--- config.mk ---
export PLATFORM = ihp-sg13g2
export DESIGN_NAME = ex_operand_stage
export DESIGN_NICKNAME = d
export VERILOG_FILES = /design/src/rtl/cpu_pkg.sv /design/src/rtl/alu_ctrl_decode.sv /design/src/rtl/ex_operand_stage.sv
export SDC_FILE = /design/constraint.sdc
export NUM_CORES = 1
export LEC_CHECK = 0
export BUFFER_PORTS_ARGS = -buffer_cell sg13g2_buf_2
export CAP_MARGIN = 20
export CORE_MARGIN = 30
export CORE_UTILIZATION = 45
export CTS_CLUSTER_DIAMETER = 30
export CTS_CLUSTER_SIZE = 8
export DETAILED_ROUTE_END_ITERATION = 12
export PLACE_DENSITY = 0.78
export SLEW_MARGIN = 30
export SYNTH_ARGS = -nofsm -noshare
export SYNTH_HDL_FRONTEND = slang
export SYNTH_SLANG_ARGS = --single-unit
--- constraint.sdc ---
create_clock -name clk -period 1.76 [get_ports clk]
set_clock_uncertainty 0.1 [all_clocks]
set_input_delay 0.088 -clock clk [delete_from_list [all_inputs] [get_ports clk]]
set_output_delay 0.088 -clock clk [all_outputs]
set_load 0.02 [all_outputs]
--- src/rtl/cpu_pkg.sv ---
// Shared CPU datapath encodings: ALU control codes, ALUOp classes and R-type funct values.
package cpu_pkg;

    typedef enum logic [3:0] {
        ALU_AND = 4'b0000,
        ALU_OR  = 4'b0001,
        ALU_ADD = 4'b0010,
        ALU_SUB = 4'b0110,
        ALU_SLT = 4'b0111,
        ALU_NOR = 4'b1100
    } alu_ctrl_e;

    typedef enum logic [1:0] {
        ALUOP_ADD   = 2'b00,
        ALUOP_SUB   = 2'b01,
        ALUOP_RTYPE = 2'b10,
        ALUOP_RSVD  = 2'b11
    } alu_op_e;

    localparam logic [5:0] FUNCT_ADD = 6'b100000;
    localparam logic [5:0] FUNCT_SUB = 6'b100010;
    localparam logic [5:0] FUNCT_AND = 6'b100100;
    localparam logic [5:0] FUNCT_OR  = 6'b100101;
    localparam logic [5:0] FUNCT_SLT = 6'b101010;
    localparam logic [5:0] FUNCT_NOR = 6'b100111;

endpackage

--- src/rtl/alu_ctrl_decode.sv ---
// Combinational ALUOp/funct decoder producing the 4-bit ALU control code and an illegal flag.
module alu_ctrl_decode
    import cpu_pkg::*;
(
    input  logic [1:0] alu_op_i,
    input  logic [5:0] funct_i,
    output logic [3:0] alu_control_o,
    output logic       illegal_o
);

    // Unsupported encodings still produce ADD so the ALU sees a harmless operation.
    always_comb begin
        alu_control_o = ALU_ADD;
        illegal_o     = 1'b0;
        case (alu_op_e'(alu_op_i))
            ALUOP_ADD: alu_control_o = ALU_ADD;
            ALUOP_SUB: alu_control_o = ALU_SUB;
            ALUOP_RTYPE: begin
                case (funct_i)
                    FUNCT_ADD: alu_control_o = ALU_ADD;
                    FUNCT_SUB: alu_control_o = ALU_SUB;
                    FUNCT_AND: alu_control_o = ALU_AND;
                    FUNCT_OR:  alu_control_o = ALU_OR;
                    FUNCT_SLT: alu_control_o = ALU_SLT;
                    FUNCT_NOR: alu_control_o = ALU_NOR;
                    default: begin
                        alu_control_o = ALU_ADD;
                        illegal_o     = 1'b1;
                    end
                endcase
            end
            default: begin
                alu_control_o = ALU_ADD;
                illegal_o     = 1'b1;
            end
        endcase
    end

endmodule

--- src/rtl/ex_operand_stage.sv ---
// ID/EX pipeline register with ALU control decode, operand forwarding and load-use detection.
// Optional macro EX_OPERAND_FWD_EN enables EX/MEM and MEM/WB forwarding; without it hazards stall.
module ex_operand_stage
    import cpu_pkg::*;
#(
    parameter int DW = 32,
    parameter int RW = 5
)
(
    input  logic          clk,
    input  logic          reset_n,
    input  logic          id_valid,
    input  logic [DW-1:0] id_rs_data,
    input  logic [DW-1:0] id_rt_data,
    input  logic [DW-1:0] id_imm,
    input  logic [RW-1:0] id_rs,
    input  logic [RW-1:0] id_rt,
    input  logic [RW-1:0] id_rd,
    input  logic [1:0]    id_alu_op,
    input  logic [5:0]    id_funct,
    input  logic          id_alu_src,
    input  logic          id_reg_dst,
    input  logic          id_reg_write,
    input  logic          id_mem_to_reg,
    input  logic          id_mem_read,
    input  logic          id_mem_write,
    input  logic          flush,
    input  logic          ex_hold,
    input  logic          exm_reg_write,
    input  logic [RW-1:0] exm_rd,
    input  logic [DW-1:0] exm_result,
    input  logic          mwb_reg_write,
    input  logic [RW-1:0] mwb_rd,
    input  logic [DW-1:0] mwb_data,
    output logic          hazard_stall,
    output logic [DW-1:0] alu_data1,
    output logic [DW-1:0] alu_data2,
    output logic [3:0]    alu_control,
    output logic [DW-1:0] ex_rt_fwd,
    output logic [RW-1:0] ex_write_reg,
    output logic          ex_valid,
    output logic          ex_reg_write,
    output logic          ex_mem_to_reg,
    output logic          ex_mem_read,
    output logic          ex_mem_write,
    output logic          ex_illegal
);

    typedef struct packed {
        logic          valid;
        logic [RW-1:0] rs;
        logic [RW-1:0] rt;
        logic [RW-1:0] write_reg;
        logic [DW-1:0] rs_data;
        logic [DW-1:0] rt_data;
        logic [DW-1:0] imm;
        logic          alu_src;
        logic          reg_write;
        logic          mem_to_reg;
        logic          mem_read;
        logic          mem_write;
        logic [3:0]    alu_control;
        logic          illegal;
    } ex_reg_t;

    localparam ex_reg_t EX_BUBBLE = '{alu_control: ALU_ADD, default: '0};

    ex_reg_t      exStage_q;
    ex_reg_t      exStage_d;
    ex_reg_t      capture;
    logic [3:0]   decCtrl;
    logic         decIllegal;
    logic         idReadsRt;
    logic         matchEx;
    logic         loadUse;
    logic [DW-1:0] rsFwd;
    logic [DW-1:0] rtFwd;

    alu_ctrl_decode u_decode (
        .alu_op_i      (id_alu_op),
        .funct_i       (id_funct),
        .alu_control_o (decCtrl),
        .illegal_o     (decIllegal)
    );

    // Controls are qualified by id_valid so an empty ID slot never carries side effects.
    always_comb begin
        capture             = EX_BUBBLE;
        capture.valid       = id_valid;
        capture.rs          = id_rs;
        capture.rt          = id_rt;
        capture.write_reg   = id_reg_dst ? id_rd : id_rt;
        capture.rs_data     = id_rs_data;
        capture.rt_data     = id_rt_data;
        capture.imm         = id_imm;
        capture.alu_src     = id_alu_src;
        capture.reg_write   = id_valid & id_reg_write;
        capture.mem_to_reg  = id_valid & id_mem_to_reg;
        capture.mem_read    = id_valid & id_mem_read;
        capture.mem_write   = id_valid & id_mem_write;
        capture.alu_control = decCtrl;
        capture.illegal     = decIllegal;
    end

    always_comb begin
        exStage_d = exStage_q;
        if (flush) begin
            exStage_d = EX_BUBBLE;
        end else if (ex_hold) begin
            exStage_d = exStage_q;
        end else if (hazard_stall) begin
            exStage_d = EX_BUBBLE;
        end else begin
            exStage_d = capture;
        end
    end

    always_ff @(posedge clk or negedge reset_n) begin
        if (!reset_n) begin
            exStage_q <= EX_BUBBLE;
        end else begin
            exStage_q <= exStage_d;
        end
    end

    // rt only counts as a source when the ID instruction actually reads it (R-type or store).
    assign idReadsRt = ~id_alu_src | id_mem_write;
    assign matchEx   = (exStage_q.write_reg != '0) &&
                       ((exStage_q.write_reg == id_rs) ||
                        (idReadsRt && (exStage_q.write_reg == id_rt)));
    assign loadUse   = id_valid & exStage_q.valid & exStage_q.mem_read & matchEx;

`ifdef EX_OPERAND_FWD_EN
    // EX/MEM is the younger producer, so it takes precedence over MEM/WB.
    function automatic logic [DW-1:0] fwdSel(input logic [RW-1:0] idx,
                                             input logic [DW-1:0] regVal,
                                             input logic          exmWe,
                                             input logic [RW-1:0] exmIdx,
                                             input logic [DW-1:0] exmVal,
                                             input logic          mwbWe,
                                             input logic [RW-1:0] mwbIdx,
                                             input logic [DW-1:0] mwbVal);
        if (exmWe && (exmIdx != '0) && (exmIdx == idx)) begin
            return exmVal;
        end else if (mwbWe && (mwbIdx != '0) && (mwbIdx == idx)) begin
            return mwbVal;
        end
        return regVal;
    endfunction

    assign rsFwd = fwdSel(exStage_q.rs, exStage_q.rs_data, exm_reg_write, exm_rd, exm_result,
                          mwb_reg_write, mwb_rd, mwb_data);
    assign rtFwd = fwdSel(exStage_q.rt, exStage_q.rt_data, exm_reg_write, exm_rd, exm_result,
                          mwb_reg_write, mwb_rd, mwb_data);
    assign hazard_stall = loadUse;
`else
    logic matchExm;
    logic dataHazard;
    logic unused_fwd;

    // Without bypass paths any in-flight producer in EX or EX/MEM must drain first;
    // the register file writes before it reads, so MEM/WB is already visible.
    assign matchExm   = (exm_rd != '0) &&
                        ((exm_rd == id_rs) || (idReadsRt && (exm_rd == id_rt)));
    assign dataHazard = id_valid & ((exStage_q.valid & exStage_q.reg_write & matchEx) |
                                    (exm_reg_write & matchExm));
    assign rsFwd        = exStage_q.rs_data;
    assign rtFwd        = exStage_q.rt_data;
    assign hazard_stall = loadUse | dataHazard;
    assign unused_fwd   = ^{exm_result, mwb_reg_write, mwb_rd, mwb_data, exStage_q.rs, exStage_q.rt};
`endif

    assign alu_data1     = rsFwd;
    assign alu_data2     = exStage_q.alu_src ? exStage_q.imm : rtFwd;
    assign ex_rt_fwd     = rtFwd;
    assign alu_control   = exStage_q.alu_control;
    assign ex_write_reg  = exStage_q.write_reg;
    assign ex_valid      = exStage_q.valid;
    assign ex_reg_write  = exStage_q.reg_write;
    assign ex_mem_to_reg = exStage_q.mem_to_reg;
    assign ex_mem_read   = exStage_q.mem_read;
    assign ex_mem_write  = exStage_q.mem_write;
    assign ex_illegal    = exStage_q.valid & exStage_q.illegal;

endmodule

* After elaboration in Yosys (flattened, before gate mapping)
Cells that the tools add are included.
** Word-level totals
- Bits in registers :: 112
- Output and inout bits :: 112
- Word-level logic and storage cells :: 61
** Cells by class
- Equality and inequality tests :: 13
- Muxes and demuxes :: 9
- Bitwise operators :: 16
- Reductions and logical operators :: 11
** Operators with widths (count)
- two-way mux 122 bit :: 3
- equality test 6 bit, second input constant :: 6
- two-way mux 32 bit :: 1
- equality test 5 bit :: 4
- case mux 4 bit (5 select lines) :: 1
- AND 1 bit :: 12
- nonzero test 5 bit :: 2
- case mux 4 bit (2 select lines) :: 1
- OR reduction 6 bit :: 1
- two-way mux 5 bit :: 1
- logical AND 1 bit :: 4
- bitwise OR 1 bit :: 3
- equality test 2 x 1 -> 1 bit, second input constant :: 1
- equality test 2 bit, second input constant :: 1
- zero test 2 bit :: 1
- logical OR 1 bit :: 2
- inequality test 2 bit, second input constant :: 1
- case mux 1 bit (2 select lines) :: 1
- OR reduction 2 bit :: 1
- two-way mux 1 bit :: 1
- NOT 1 bit :: 1

* Depth between registers and ports, before layout
Gate-level depths: netlist of the first run.
- Word-level depth :: 12
- Depth in mapped cells :: 9
- Mapped depth without buffers :: 6

* Hierarchy
Synthesis of the first run repeated with hierarchy kept, for this count alone.
** Unflattened totals
- Cells, all modules :: 548
- Area, all modules :: 10369.2 µm²
** By module, submodules not included
- ex_operand_stage :: times used 1, cells an instance 526, area each 10162.4 µm², seq. area each 5486.7 µm²
- alu_ctrl_decode :: times used 1, cells an instance 22, area each 206.8 µm², seq. area each 0.0 µm²

* Worst setup path before layout of the first run
OpenSTA, ideal clock, no wires.
- Path type :: register to register
- Start :: register exStage_q, in the netlist ex_write_reg[0]
- End :: register exStage_q, in the netlist alu_data1[14]
- Setup time :: 119 ps
- Arrival time :: 1081 ps
- Data required time :: 1541 ps
- Path slack :: 461 ps
- Stages on the path, launching flop included :: 10
- Clock period less this slack :: 1299 ps
- Path through :: dfrbpq_1 xor2_1 nor4_2 a22oi_1 nand3b_1 and3_1 buf_4 buf_16 buf_8 a21o_1
** Between the ends
- Cells in the longest elaborated chain, start to end :: 11
- Elaborated cells between the ends (all ways) :: 14
- Those cells by class :: 2 x eq/ne; 3 x mux; 5 x bitwise; 4 x reduce/logical
** RTL lines
- start, declared :: line ex_operand_stage.sv:68 : ex_reg_t exStage_q;
- start signal, assigned :: line ex_operand_stage.sv:122 : exStage_q <= exStage_d;
- equality test 5 bit :: line ex_operand_stage.sv:130 : (idReadsRt && (exStage_q.write_reg == id_rt)));
- logical AND 1 bit :: line ex_operand_stage.sv:130
- logical OR 1 bit :: line ex_operand_stage.sv:129 : ((exStage_q.write_reg == id_rs) ||
- logical AND 1 bit (*) :: line ex_operand_stage.sv:128 : assign matchEx = (exStage_q.write_reg != '0) &&
- AND 1 bit :: line ex_operand_stage.sv:165 : assign dataHazard = id_valid & ((exStage_q.valid & exStage_q.reg_write & matchEx) |
- bitwise OR 1 bit :: line ex_operand_stage.sv:165
- AND 1 bit :: line ex_operand_stage.sv:165
- bitwise OR 1 bit (*) :: line ex_operand_stage.sv:169 : assign hazard_stall = loadUse | dataHazard;
- two-way mux 122 bit (*) :: line ex_operand_stage.sv:111 : end else if (hazard_stall) begin
- two-way mux 122 bit (*) :: line ex_operand_stage.sv:109 : end else if (ex_hold) begin
- two-way mux 122 bit (*) :: line ex_operand_stage.sv:107 : if (flush) begin
Mark *: on every way between the ends. The rest lies on a longest branch, timed or not. The select of a mux whose other input is x is not followed.
A chain may end at the register's enable or synchronous reset.

* Worst setup path in the final report of the first run
- Start :: register exStage_q, in the netlist ex_write_reg[0]
- End :: register exStage_q, in the netlist ex_rt_fwd[6]
The elaborated chain is that of the path after synthesis.

==> key figures, run 1 <==
Worst setup path
  • Crit. End Element: register
  • Max FO, Critical Path: 8
  • Reg2reg start: ex_write_reg[0]
  • Slowest cell delay on critical path: 0.24 ns
  • Worst setup SP type: register
  • CP required: 1.83 ns
  • CP arrival: 1.67 ns
  • Critical path class: reg -> reg
  • CP startpoint: ex_write_reg[0]
  • Reg2Reg Depth: 8
  • CP max-delay cell: dfrbpq_1
  • Crit path cell chain: xor2_1, nor4_2, a22oi_1, nand3b_1, and3_2, buf_4, buf_1, a21o_1

CTS
  • CTS Buf Count: 17
  • Clock Sink Count: 112
  • CTS tree: done
  • CTS root buf: buf_8
  • Clock transition at the registers of the reported paths: 0.03 ns
  • Worst-Skew Late Latency: approximately 0.29 ns
  • CTS H-tree depth: 4
  • Clk buf depth: 2
  • Postcts setup bufs: 0

Timing
  • Worst Slack Setup Final: 0.162 ns
  • Setup_tns: 0 ns
  • Hold Fails Final Rpt: 0
  • Max-fanout violation count: 1
  • Final worst-path cycle share: 0.908
  • Final-report max-slew violation count: 0
  • RSZ-0062 raised after global routing: false
  • Final min period: 1.60 ns
  • Final setup violation count: 0
  • Worst Tran Pin Value: roughly 0.53 ns
  • F_max: 626 MHz
  • Slew HR: 0.787

GRT
  • Initial antenna violation count: 0
  • Global route total overflow: 0
  • Vias in the first global route: between 5000 and 6000
  • Largest net degree at the start of global routing: 17
  • GRT Util Overall: 0.0891
  • Global-route wire length before repair: 44200 um

Flow run
  • Maxcap violations: 0

Detailed routing
  • Antenna-violating nets left: 0
  • Starting DRT DRC Count: about 300
  • DR vias: 5170
  • DR DRC count: 0
  • Detailed Route WL: roughly 31000 um
  • Routed WL per cell: 34.1 um
  • Via-to-Cell Ratio: roughly 5.8
  • Metal3 wire len: about 13000 um
  • WL Metal2: 16600 um
  • Metal4 WL: about 830 um
  • DR pass1 iterations: 4

Logic synthesis
  • YS warnings: 1
  • Avg Cell Area, Syn: 18.7 um^2
  • FF+latch count, synth: 112
  • Cells after synthesis: approximately 550
  • Yosys cell types: 27
  • Synthesized net count: 753
  • Top_reg_cell synth: dfrbpq_1
  • Seq/Total Area, Yosys: 0.535
  • Mapped Area: 10300 um^2

Finish
  • P&R area growth vs syn: 44.8%
  • Final core occ: 0.668
  • Ant diodes: 0
  • Final non-filler cell total: 896
  • Largest Register: exStage_q
  • Max FFs per register: 34
  • Share of layout cells above drive strength 1: 0.313
  • Final nets: 1104
  • Layout filler cell count: 1004

Die
  • Initial cell density of the core: 0.462
  • Die Y: 211 um
  • Tap Count: 0
  • Die area: 44500 um^2
  • IO Pins: 318
  • CORE AREA: 22200 um^2
  • Chip width: 211 um
  • Row cnt: 39

Place
  • Dpl cells: 763
  • Hpwl dp: 22800 um
  • Port-buffer cells: 247
  • Place WS: 0.0967 ns
  • Placer Congestion: 0.607

Worst hold path
  • Hold Path Class: in -> reg
  • Hold Startpoint: id_rt[2]
  • Hold path cells: 3

Run status
  • Violated checks: fanout limit
  • Status: finished with violations

Power
  • Final Power: 6.55 mW
  • Leakage: 607 nW
  • PD cells: 441 nW/um^2
  • Maximum vdd ir drop: 0.00855 V
per-stage QoR:
step           hold slack, ns  instance area [um^2]
3_3_place_gp            0.175                 12200
3_5_place_dp            0.178                 12200
2_1_floorplan          0.0850                 10300
6_report               0.0204                 14800
5_1_grt               0.00938                 14800
4_1_cts               0.00445                 14800
per-layer routing:
metal | vias up | global-route usage | share of wire
Metal5 | - | 0 | 0
Metal4 | 0 | 0.00185 | 0.027
Metal3 | 120 | 0.135 | 0.43
Metal2 | 2511 | 0.230 | 0.54
Metal1 | 2539 | - | -
layout make-up:
| class | count | area [um^2] | share of cell area |
|---|---|---|---|
| flip-flops and latches | 112 | 5490 | 0.370 |
| repair buffers | 435 | 4760 | 0.320 |
| multi-input cells | 326 | 3820 | 0.257 |
| clock buffers | 17 | 749 | 0.0505 |
| inverters | 6 | 32.7 | 0.00220 |
path summary, 6_finish.rpt:
kind	slack, ns	to
hold / removal	0.02	ex_write_reg[2]
max in group asynchronous	0.72	ex_write_reg[4]
setup / recovery	0.16	ex_rt_fwd[6]
hold reg to reg	0.19	alu_control[3]
setup reg to reg	0.16	ex_rt_fwd[6]
min in group asynchronous	0.30	exStage_q[17]
cell families (layout without fill, tap and decap cells):
kind of cell,after synthesis,after routing,synth area share
AO/OA/AOI/OAI,121,121,0.146
XOR/XNOR,20,20,0.0283
buffers and inverters,109,458,0.0922
flip-flops,112,112,0.535
multiplexers,37,37,0.0655
AND/OR/NAND/NOR,148,148,0.133
cells in the mapped netlist (4+ instances only):
cell type	count	area [um^2]
and2_1	109	989
o21ai_1	9	81.6
dfrbpq_1	112	5490
nor2b_1	5	45.4
nand2_1	7	50.8
mux2_1	37	671
inv_1	6	32.7
nor2_1	7	50.8
buf_1	91	660
buf_8	7	165
nor3_1	4	36.3
xor2_1	20	290
a21o_1	108	1370
worst max-delay path, delay by kind of cell, from the launching register on:
| kind | cells | cell delay, ns |
|---|---|---|
| compound gates | 2 | 0.28 |
| buf+inv | 2 | 0.31 |
| flops | 1 | 0.24 |
| xor+xnor | 1 | 0.15 |
| simple gates | 3 | 0.40 |
cell usage in the layout (no fill, tap or decap), types with 9 or more instances in the layout:
cell type / netlist / final
buf_2: 3 / 253
dlygate4sd3_1: 0 / 116
dfrbpq_1: 112 / 112
and2_1: 109 / 109
a21o_1: 108 / 108
buf_1: 91 / 59
mux2_1: 37 / 37
xor2_1: 20 / 20
buf_16: 1 / 16
o21ai_1: 9 / 9
where the power goes:
part / switching (mW) / total [mW] / internal [mW]
Combinational: 0.373 / 0.831 / 0.458
Sequential: 0.0606 / 3.67 / 3.61
Clock: 0.689 / 2.05 / 1.36
timing repair:
action | 4_1_cts | 5_1_grt
resized for setup | 0 | 1
setup endpoints to repair | 0 | 1
endpoints found under the hold margin | 112 | 0
hold buffers | 116 | 0
Note: power is estimated with default switching activity, not from simulation.
==> inputs of run 2 (changes only) <==
- SYNTH_HIERARCHICAL: default -> 1
==> run 2 against run 1 <==
Against the previous run: maximum frequency fell by 2.0%; global-route usage decreased by 0.091 points; sequential power about the same; via count rose by 0.17%; count of clock-buffer cells in the layout unchanged; final cell count is 0.56% lower; setup slack lost 0.033 ns; hold slack worse by 0.00055 ns; power rose by 0.19%; utilization is 2.1 points lower; critical path depth rose by 1; sequential cell count unchanged; the flow still finishes with violations (fanout limit).
==> key figures, run 2 <==
CTS
  • Clock Sink Count: between 100 and 150
  • CTS tree: done
  • Worst-Skew Late Latency: 0.29 ns
  • CTS H-tree depth: 4
  • Clock transition at the registers of the reported paths: around 0.03 ns
  • CTS Buf Count: 17
  • CTS root buf: buf_8
  • Clk buf depth: 2
  • Cts repair resizes: 0

Logic synthesis
  • Synth cell count leaders: and2_1 (113), a21o_1 (112), dfrbpq_1 (112), buf_1 (91), mux2_1 (38)
  • Top post-synthesis cells by area: dfrbpq_1 (53%), a21o_1 (14%), and2_1 (9.9%)
  • Yosys cell types: 27
  • Cells after synthesis: approximately 550
  • Most frequent cell after synthesis: and2_1
  • Seq/Total Area, Yosys: 0.529
  • YS warnings: 4
  • Synthesized net count: ~750
  • FF+latch count, synth: 112
  • Mapped Area: between 10000 and 15000 um^2
  • Avg Cell Area, Syn: 18.9 um^2
  • Synth top area share: 0.529
  • Top_reg_cell synth: dfrbpq_1
  • Cell taking the most area after synthesis: dfrbpq_1

Finish
  • Final non-filler cell total: 891
  • Ant diodes: 0
  • P&R area growth vs syn: 42.8%
  • Commonest non-fill, non-tap cell in the layout: buf_2
  • Share of layout cells above drive strength 1: 0.318
  • Max FFs per register: 34
  • Final nets: 1099
  • Layout filler cell count: 1007
  • Commonest non-fill, non-tap cells in the layout: buf_2 (255), and2_1 (113), a21o_1 (112), dfrbpq_1 (112), dlygate4sd3_1 (112)
  • Largest Register: exStage_q

Power
  • Net Sw Frac: 0.174
  • Leakage: ~660 nW
  • Net switching power figure: 1.14 mW
  • Clock share of power: 0.315
  • Maximum vdd ir drop: 0.00623 V
  • Comb pwr share: 0.126
  • Flop pwr share: 0.559
  • PD cells: 443 nW/um^2
  • Cell-internal power: approximately 5.4 mW

Die
  • IO Pins: approximately 320
  • Die area: 44900 um^2
  • Tap Count: 0
  • Row cnt: 40
  • Die Y: about 210 um
  • Chip width: roughly 210 um
  • Initial cell density of the core: 0.454
  • CORE AREA: 22900 um^2

Timing
  • Slew HR: 0.899
  • Final-report max-slew violation count: 0
  • Final worst-path cycle share: 0.927
  • Setup_tns: 0 ns
  • RSZ-0062 raised after global routing: false
  • Max-fanout violation count: 1
  • Final min period: 1.63 ns
  • Hold Fails Final Rpt: 0
  • F_max: 613 MHz
  • Final setup violation count: 0
  • Worst Tran Pin Value: 0.254 ns

Place
  • Placer Congestion: 0.593
  • Port-buffer cells: 247
  • Hpwl dp: about 22000 um
  • Dpl cells: ~760

GRT
  • Largest net degree at the start of global routing: 17
  • Global route total overflow: 0
  • Vias in the first global route: 5399
  • GRT Util Overall: 0.0882
  • Global-route wire length before repair: between 40000 and 50000 um
  • Initial antenna violation count: 0

Worst hold path
  • Hold Startpoint: id_valid
  • Hold Path Class: in -> reg
  • Hold path cells: 4
  • Hold Crit Endpoint: ex_valid

Run status
  • Status: finished with violations
  • Violated checks: fanout limit

Detailed routing
  • DR DRC count: 0
  • Detailed Route WL: roughly 30000 um
  • Routed WL per cell: 33.9 um
  • DR pass1 iterations: 5
  • DR vias: 5179
  • Antenna-violating nets left: 0
  • Via-to-Cell Ratio: 5.81
  • Starting DRT DRC Count: 394

Worst setup path
  • Crit. End Element: register
  • CP required: approximately 1.8 ns
  • Reg2reg start: ex_write_reg[0]
  • Reg-to-Reg End: exStage_q[30]
  • Worst setup SP type: register
  • Critical path class: reg -> reg
  • FF-to-FF setup slack: 0.13 ns
  • CP arrival: 1.71 ns
  • Reg2Reg Depth: 9
  • CP startpoint: ex_write_reg[0]
  • Max FO, Critical Path: 8

Flow run
  • Maxcap violations: 0
[run 2: kinds of logic (layout without fill, tap and decap cells)]
logic type                after synthesis  count (layout)  synth area share
AOI/OAI and AO/OA                     122             122             0.146
xor gates and xnor gates               20              20            0.0280
buffers and inverters                 109             452            0.0964
DFF                                   112             112             0.529
muxes                                  38              38            0.0665
and+or+nand+nor                       147             147             0.134
[run 2: critical path, stage by stage (launching register included)]
cell and delay [ns]:
dfrbpq_1 0.25, xor2_1 0.16, nor4_2 0.07, a22oi_1 0.11, nor2_1 0.08, nor3_2 0.18
buf_8 0.13, buf_4 0.11, buf_1 0.16, a21o_1 0.16
[run 2: worst max path at each step]
stage,to,slack [ns]
3_5_place_dp,exStage_q[28],0.16
2_1_floorplan,ex_rt_fwd[10],0.51
5_1_grt,exStage_q[30],0.01
6_report,exStage_q[30],0.13
3_3_place_gp,ex_rt_fwd[16],0.19
4_1_cts,exStage_q[28],0.14
[run 2: power by group through the flow]
stage | combinational [mW] | clock (mW) | sequential [mW]
global route | 0.882 | 2.18 | 3.68
finish | 0.827 | 2.07 | 3.67
CTS | 0.819 | 2.09 | 3.67
floorplan | 0.374 | 0 | 3.68
detailed placement | 0.660 | 0 | 3.70
global placement | 0.645 | 0 | 3.69
[run 2: cell type report]
cell class / count / area (um^2) / area share
inverters: 6 / 32.7 / 0.00221
repair buffers: 429 / 4660 / 0.314
clock buffers: 17 / 749 / 0.0506
multi-input cells: 327 / 3880 / 0.262
flip-flops and latches: 112 / 5490 / 0.371
[run 2: through the flow]
step,hold WS (ns),setup slack (ns),cell area (um^2),power (mW),util
final,0.0199,0.129,14800,6.56,0.648
after global routing,0.0268,0.0119,14800,6.74,0.648
after CTS,0.00290,0.145,14800,6.58,0.648
after detailed placement,0.177,0.160,12200,4.36,0.535
after floorplan,0.0850,0.505,10400,4.05,-
after global placement,0.176,0.192,12200,4.34,0.535
[run 2: timing repair]
item / 4_1_cts / 5_1_grt
hold buffers: 112 / 0
setup buffers: 0 / 0
endpoints found under the hold margin: 111 / 0
[run 2: layer usage]
layer,global-route usage,wire length [um],vias to the layer above
Metal1,-,-,2535
Metal2,0.239,17400,2493
Metal3,0.124,11900,151
Metal4,0.00224,940,0
Metal5,0,0,-
==> inputs of run 3 (changes only) <==
- ABC_AREA: default -> 1
- GPL_TIMING_DRIVEN: default -> 0
- PLACE_DENSITY: 0.78 -> 0.76
- clock period: 1.76 -> 1.9 ns (I/O delays scaled with it)
==> run 3 against run 2 <==
Against the previous run: the run still ends with fanout limit unresolved; hold slack worse by 0.0066 ns; die area up 8.7%; utilization up 2.5 points; via count up 31%; final cell count up 41%; routed wire length up 21%; global-route usage up 0.97 points; count of clock-buffer cells in the layout unchanged; setup slack worse by 0.0061 ns; sequential cell count unchanged; non-clock buffer count up 113; critical endpoint is now hazard_stall.
==> key figures, run 3 <==
Logic synthesis
  • Simple logic cell fraction of the synthesized area: 0.353
  • Synth top area share: 0.472
  • Cells after synthesis: 814
  • Avg Cell Area, Syn: about 14 um^2
  • Top_reg_cell synth: dfrbpq_1
  • Mapped Area: 11600 um^2
  • Synth cell count leaders: nand2_1 (323), dfrbpq_1 (112), nor2b_1 (106), buf_1 (102), nand2_2 (42)
  • XOR/XNOR Fraction of Synth Area: 0.0187
  • Largest family of logic cells by synthesized area: simple AND/OR/NAND/NOR gates
  • Mux cell area share after synthesis: 0.0499
  • Cell taking the most area after synthesis: dfrbpq_1
  • Compound-Gate Fraction of Synth Area: 0.00936
  • Synthesized net count: just over 1000
  • Seq/Total Area, Yosys: 0.472
  • Most frequent cell after synthesis: nand2_1
  • YS warnings: 4
  • Top post-synthesis cells by area: dfrbpq_1 (47%), nand2_1 (20%), nor2b_1 (8.3%)
  • Yosys cell types: 26
  • FF+latch count, synth: 112

Worst setup path
  • CP required: 1.70 ns
  • Crit. End Element: primary output
  • Worst setup SP type: input pin
  • CP arrival: 1.58 ns
  • Critical path class: in -> out
  • Max FO, Critical Path: 8

Place
  • Port-buffer cells: 246
  • Placer Congestion: 0.588
  • Placed instance area: 14300 um^2
  • Dpl cells: 1118
  • Hpwl dp: 27000 um

Die
  • CORE AREA: ~25000 um^2
  • Die Y: 221 um
  • Chip width: 221 um
  • IO Pins: approximately 320
  • Tap Count: 0
  • Initial cell density of the core: 0.457
  • Row cnt: 42
  • Die area: 48700 um^2

Finish
  • Area of the multi-input gates: 5020 um^2
  • Final non-filler cell total: 1258
  • Ant diodes: 0
  • Max FFs per register: 34
  • Layout filler cell count: 1205
  • Post-route cell area: 17100 um^2
  • Commonest non-fill, non-tap cells in the layout: nand2_1 (322), buf_2 (246), buf_1 (165), dlygate4sd3_1 (116), dfrbpq_1 (107)
  • Storage cell area: 5500 um^2
  • Final nets: 1466
  • Final core occ: 0.672
  • P&R area growth vs syn: 47.1%
  • Commonest non-fill, non-tap cell in the layout: nand2_1
  • Share of layout cells above drive strength 1: 0.264
  • Largest Register: exStage_q

Timing
  • Worst Tran Pin Value: 0.296 ns
  • Hold Fails Final Rpt: 0
  • Max-fanout violation count: 1
  • Final min period: between 1.5 and 2 ns
  • Final setup violation count: 0
  • F_max: 563 MHz
  • Final Hold Slack: 0.0133 ns
  • Final-report max-slew violation count: 0
  • Final worst-path cycle share: 0.935
  • Slew HR: 0.882

Detailed routing
  • Via-to-Cell Ratio: 5.39
  • Antenna-violating nets left: 0
  • DR vias: around 6800
  • Routed WL per cell: between 20 and 30 um
  • DR pass1 iterations: 4
  • Starting DRT DRC Count: 347
  • Detailed Route WL: around 37000 um
  • DR DRC count: 0

GRT
  • Initial antenna violation count: 0
  • Largest net degree at the start of global routing: 17
  • Global route total overflow: 0
  • Vias in the first global route: 6670
  • Global-route wire length before repair: between 50000 and 60000 um
  • GRT Util Overall: 0.0979

Power
  • PD cells: 363 nW/um^2
  • Maximum vdd ir drop: 0.00815 V
  • Leakage: 677 nW

CTS
  • Clock transition at the registers of the reported paths: about 0.03 ns
  • CTS root buf: buf_8
  • CTS H-tree depth: 4
  • CTS tree: done
  • Clk buf depth: 2
  • Clock Sink Count: 112
  • CTS Buf Count: 17
  • Worst-Skew Late Latency: 0.30 ns

Worst hold path
  • Hold Path Class: in -> reg

Run status
  • Status: finished with violations
  • Violated checks: fanout limit

Flow run
  • Maxcap violations: 0
[run 3: changes by cell type after synthesis, moves of 4 or more]
cell	before	now
nand2_2	0	42
a21o_1	112	0
and2_1	113	0
nand2_1	2	323
xnor2_1	0	8
nand3_1	1	5
buf_1	91	102
nor2_1	7	15
xor2_1	20	7
nor2b_1	5	106
mux2_1	38	32
inv_1	6	17
[run 3: final timing paths]
check                                     start  depth (start not counted)        endpoint  slack, ns
min in group asynchronous               reset_n                          2   ex_rt_fwd[23]       0.08
worst max-delay path                 id_alu_src                         17    hazard_stall       0.12
max in group asynchronous               reset_n                          4   ex_rt_fwd[25]       1.04
worst min-delay path               id_alu_op[1]                          5  alu_control[2]       0.01
worst min register to register    alu_data1[14]                          2   alu_data1[14]       0.19
worst max register to register  ex_write_reg[2]                         16   ex_rt_fwd[20]       0.26
[run 3: layer usage]
metal,routed length (um),part of all wire,GRT usage
Metal2,19600,0.54,0.252
Metal3,15300,0.42,0.146
Metal4,1640,0.045,0.00592
Metal5,0,0,0
[run 3: cell families after synthesis]
logic type                count (synthesis)
DFF                                     112
and+or+nand+nor                         509
AOI/OAI and AO/OA                        12
xor gates and xnor gates                 15
muxes                                    32
buffers and inverters                   134
[run 3: worst max-delay path, stage by stage]
cell and delay [ns]:
dlygate4sd3_1 0.37, buf_2 0.09, nand2_1 0.05, nand2_1 0.07
nor2_2 0.06, nand3_1 0.10, nand2_1 0.06, nand2_2 0.06
nand2_2 0.04, nand2_2 0.08, buf_16 0.10, buf_16 0.07
buf_16 0.08, buf_16 0.08, buf_16 0.08, inv_2 0.03
buf_8 0.07
[run 3: area by class of cell]
| cell class | instances | share of cell area |
|---|---|---|
| multi-input combinational | 568 | 0.293 |
| sequential | 112 | 0.321 |
| buffer | 114 | 0.0585 |
| inverter | 19 | 0.00636 |
| timing repair buffer | 428 | 0.277 |
| clock buffer | 17 | 0.0438 |
[run 3: timing repair]
action                                  4_1_cts  5_1_grt
endpoints found under the hold margin       107        0
hold buffers                                116        0
resized for setup                            16        5
setup buffers                                 4        4
pin swaps                                     2        3
endpoints found under the setup margin       26        1
[run 3: per-stage QoR]
stage	power [mW]	setup TNS [ns]	setup WS, ns
final	6.20	0	0.123
after global routing	6.39	-0.00415	-0.00415
after CTS	6.22	0	0.00651
after detailed placement	4.14	-7.19	-0.440
after global placement	4.10	0	0.0320
after floorplan	3.79	0	0.702
[run 3: power by group]
part / internal, mW / total, mW / switching, mW
combinational: 0.470 / 0.886 / 0.416
sequential: 3.35 / 3.40 / 0.0548
clock: 1.26 / 1.92 / 0.656
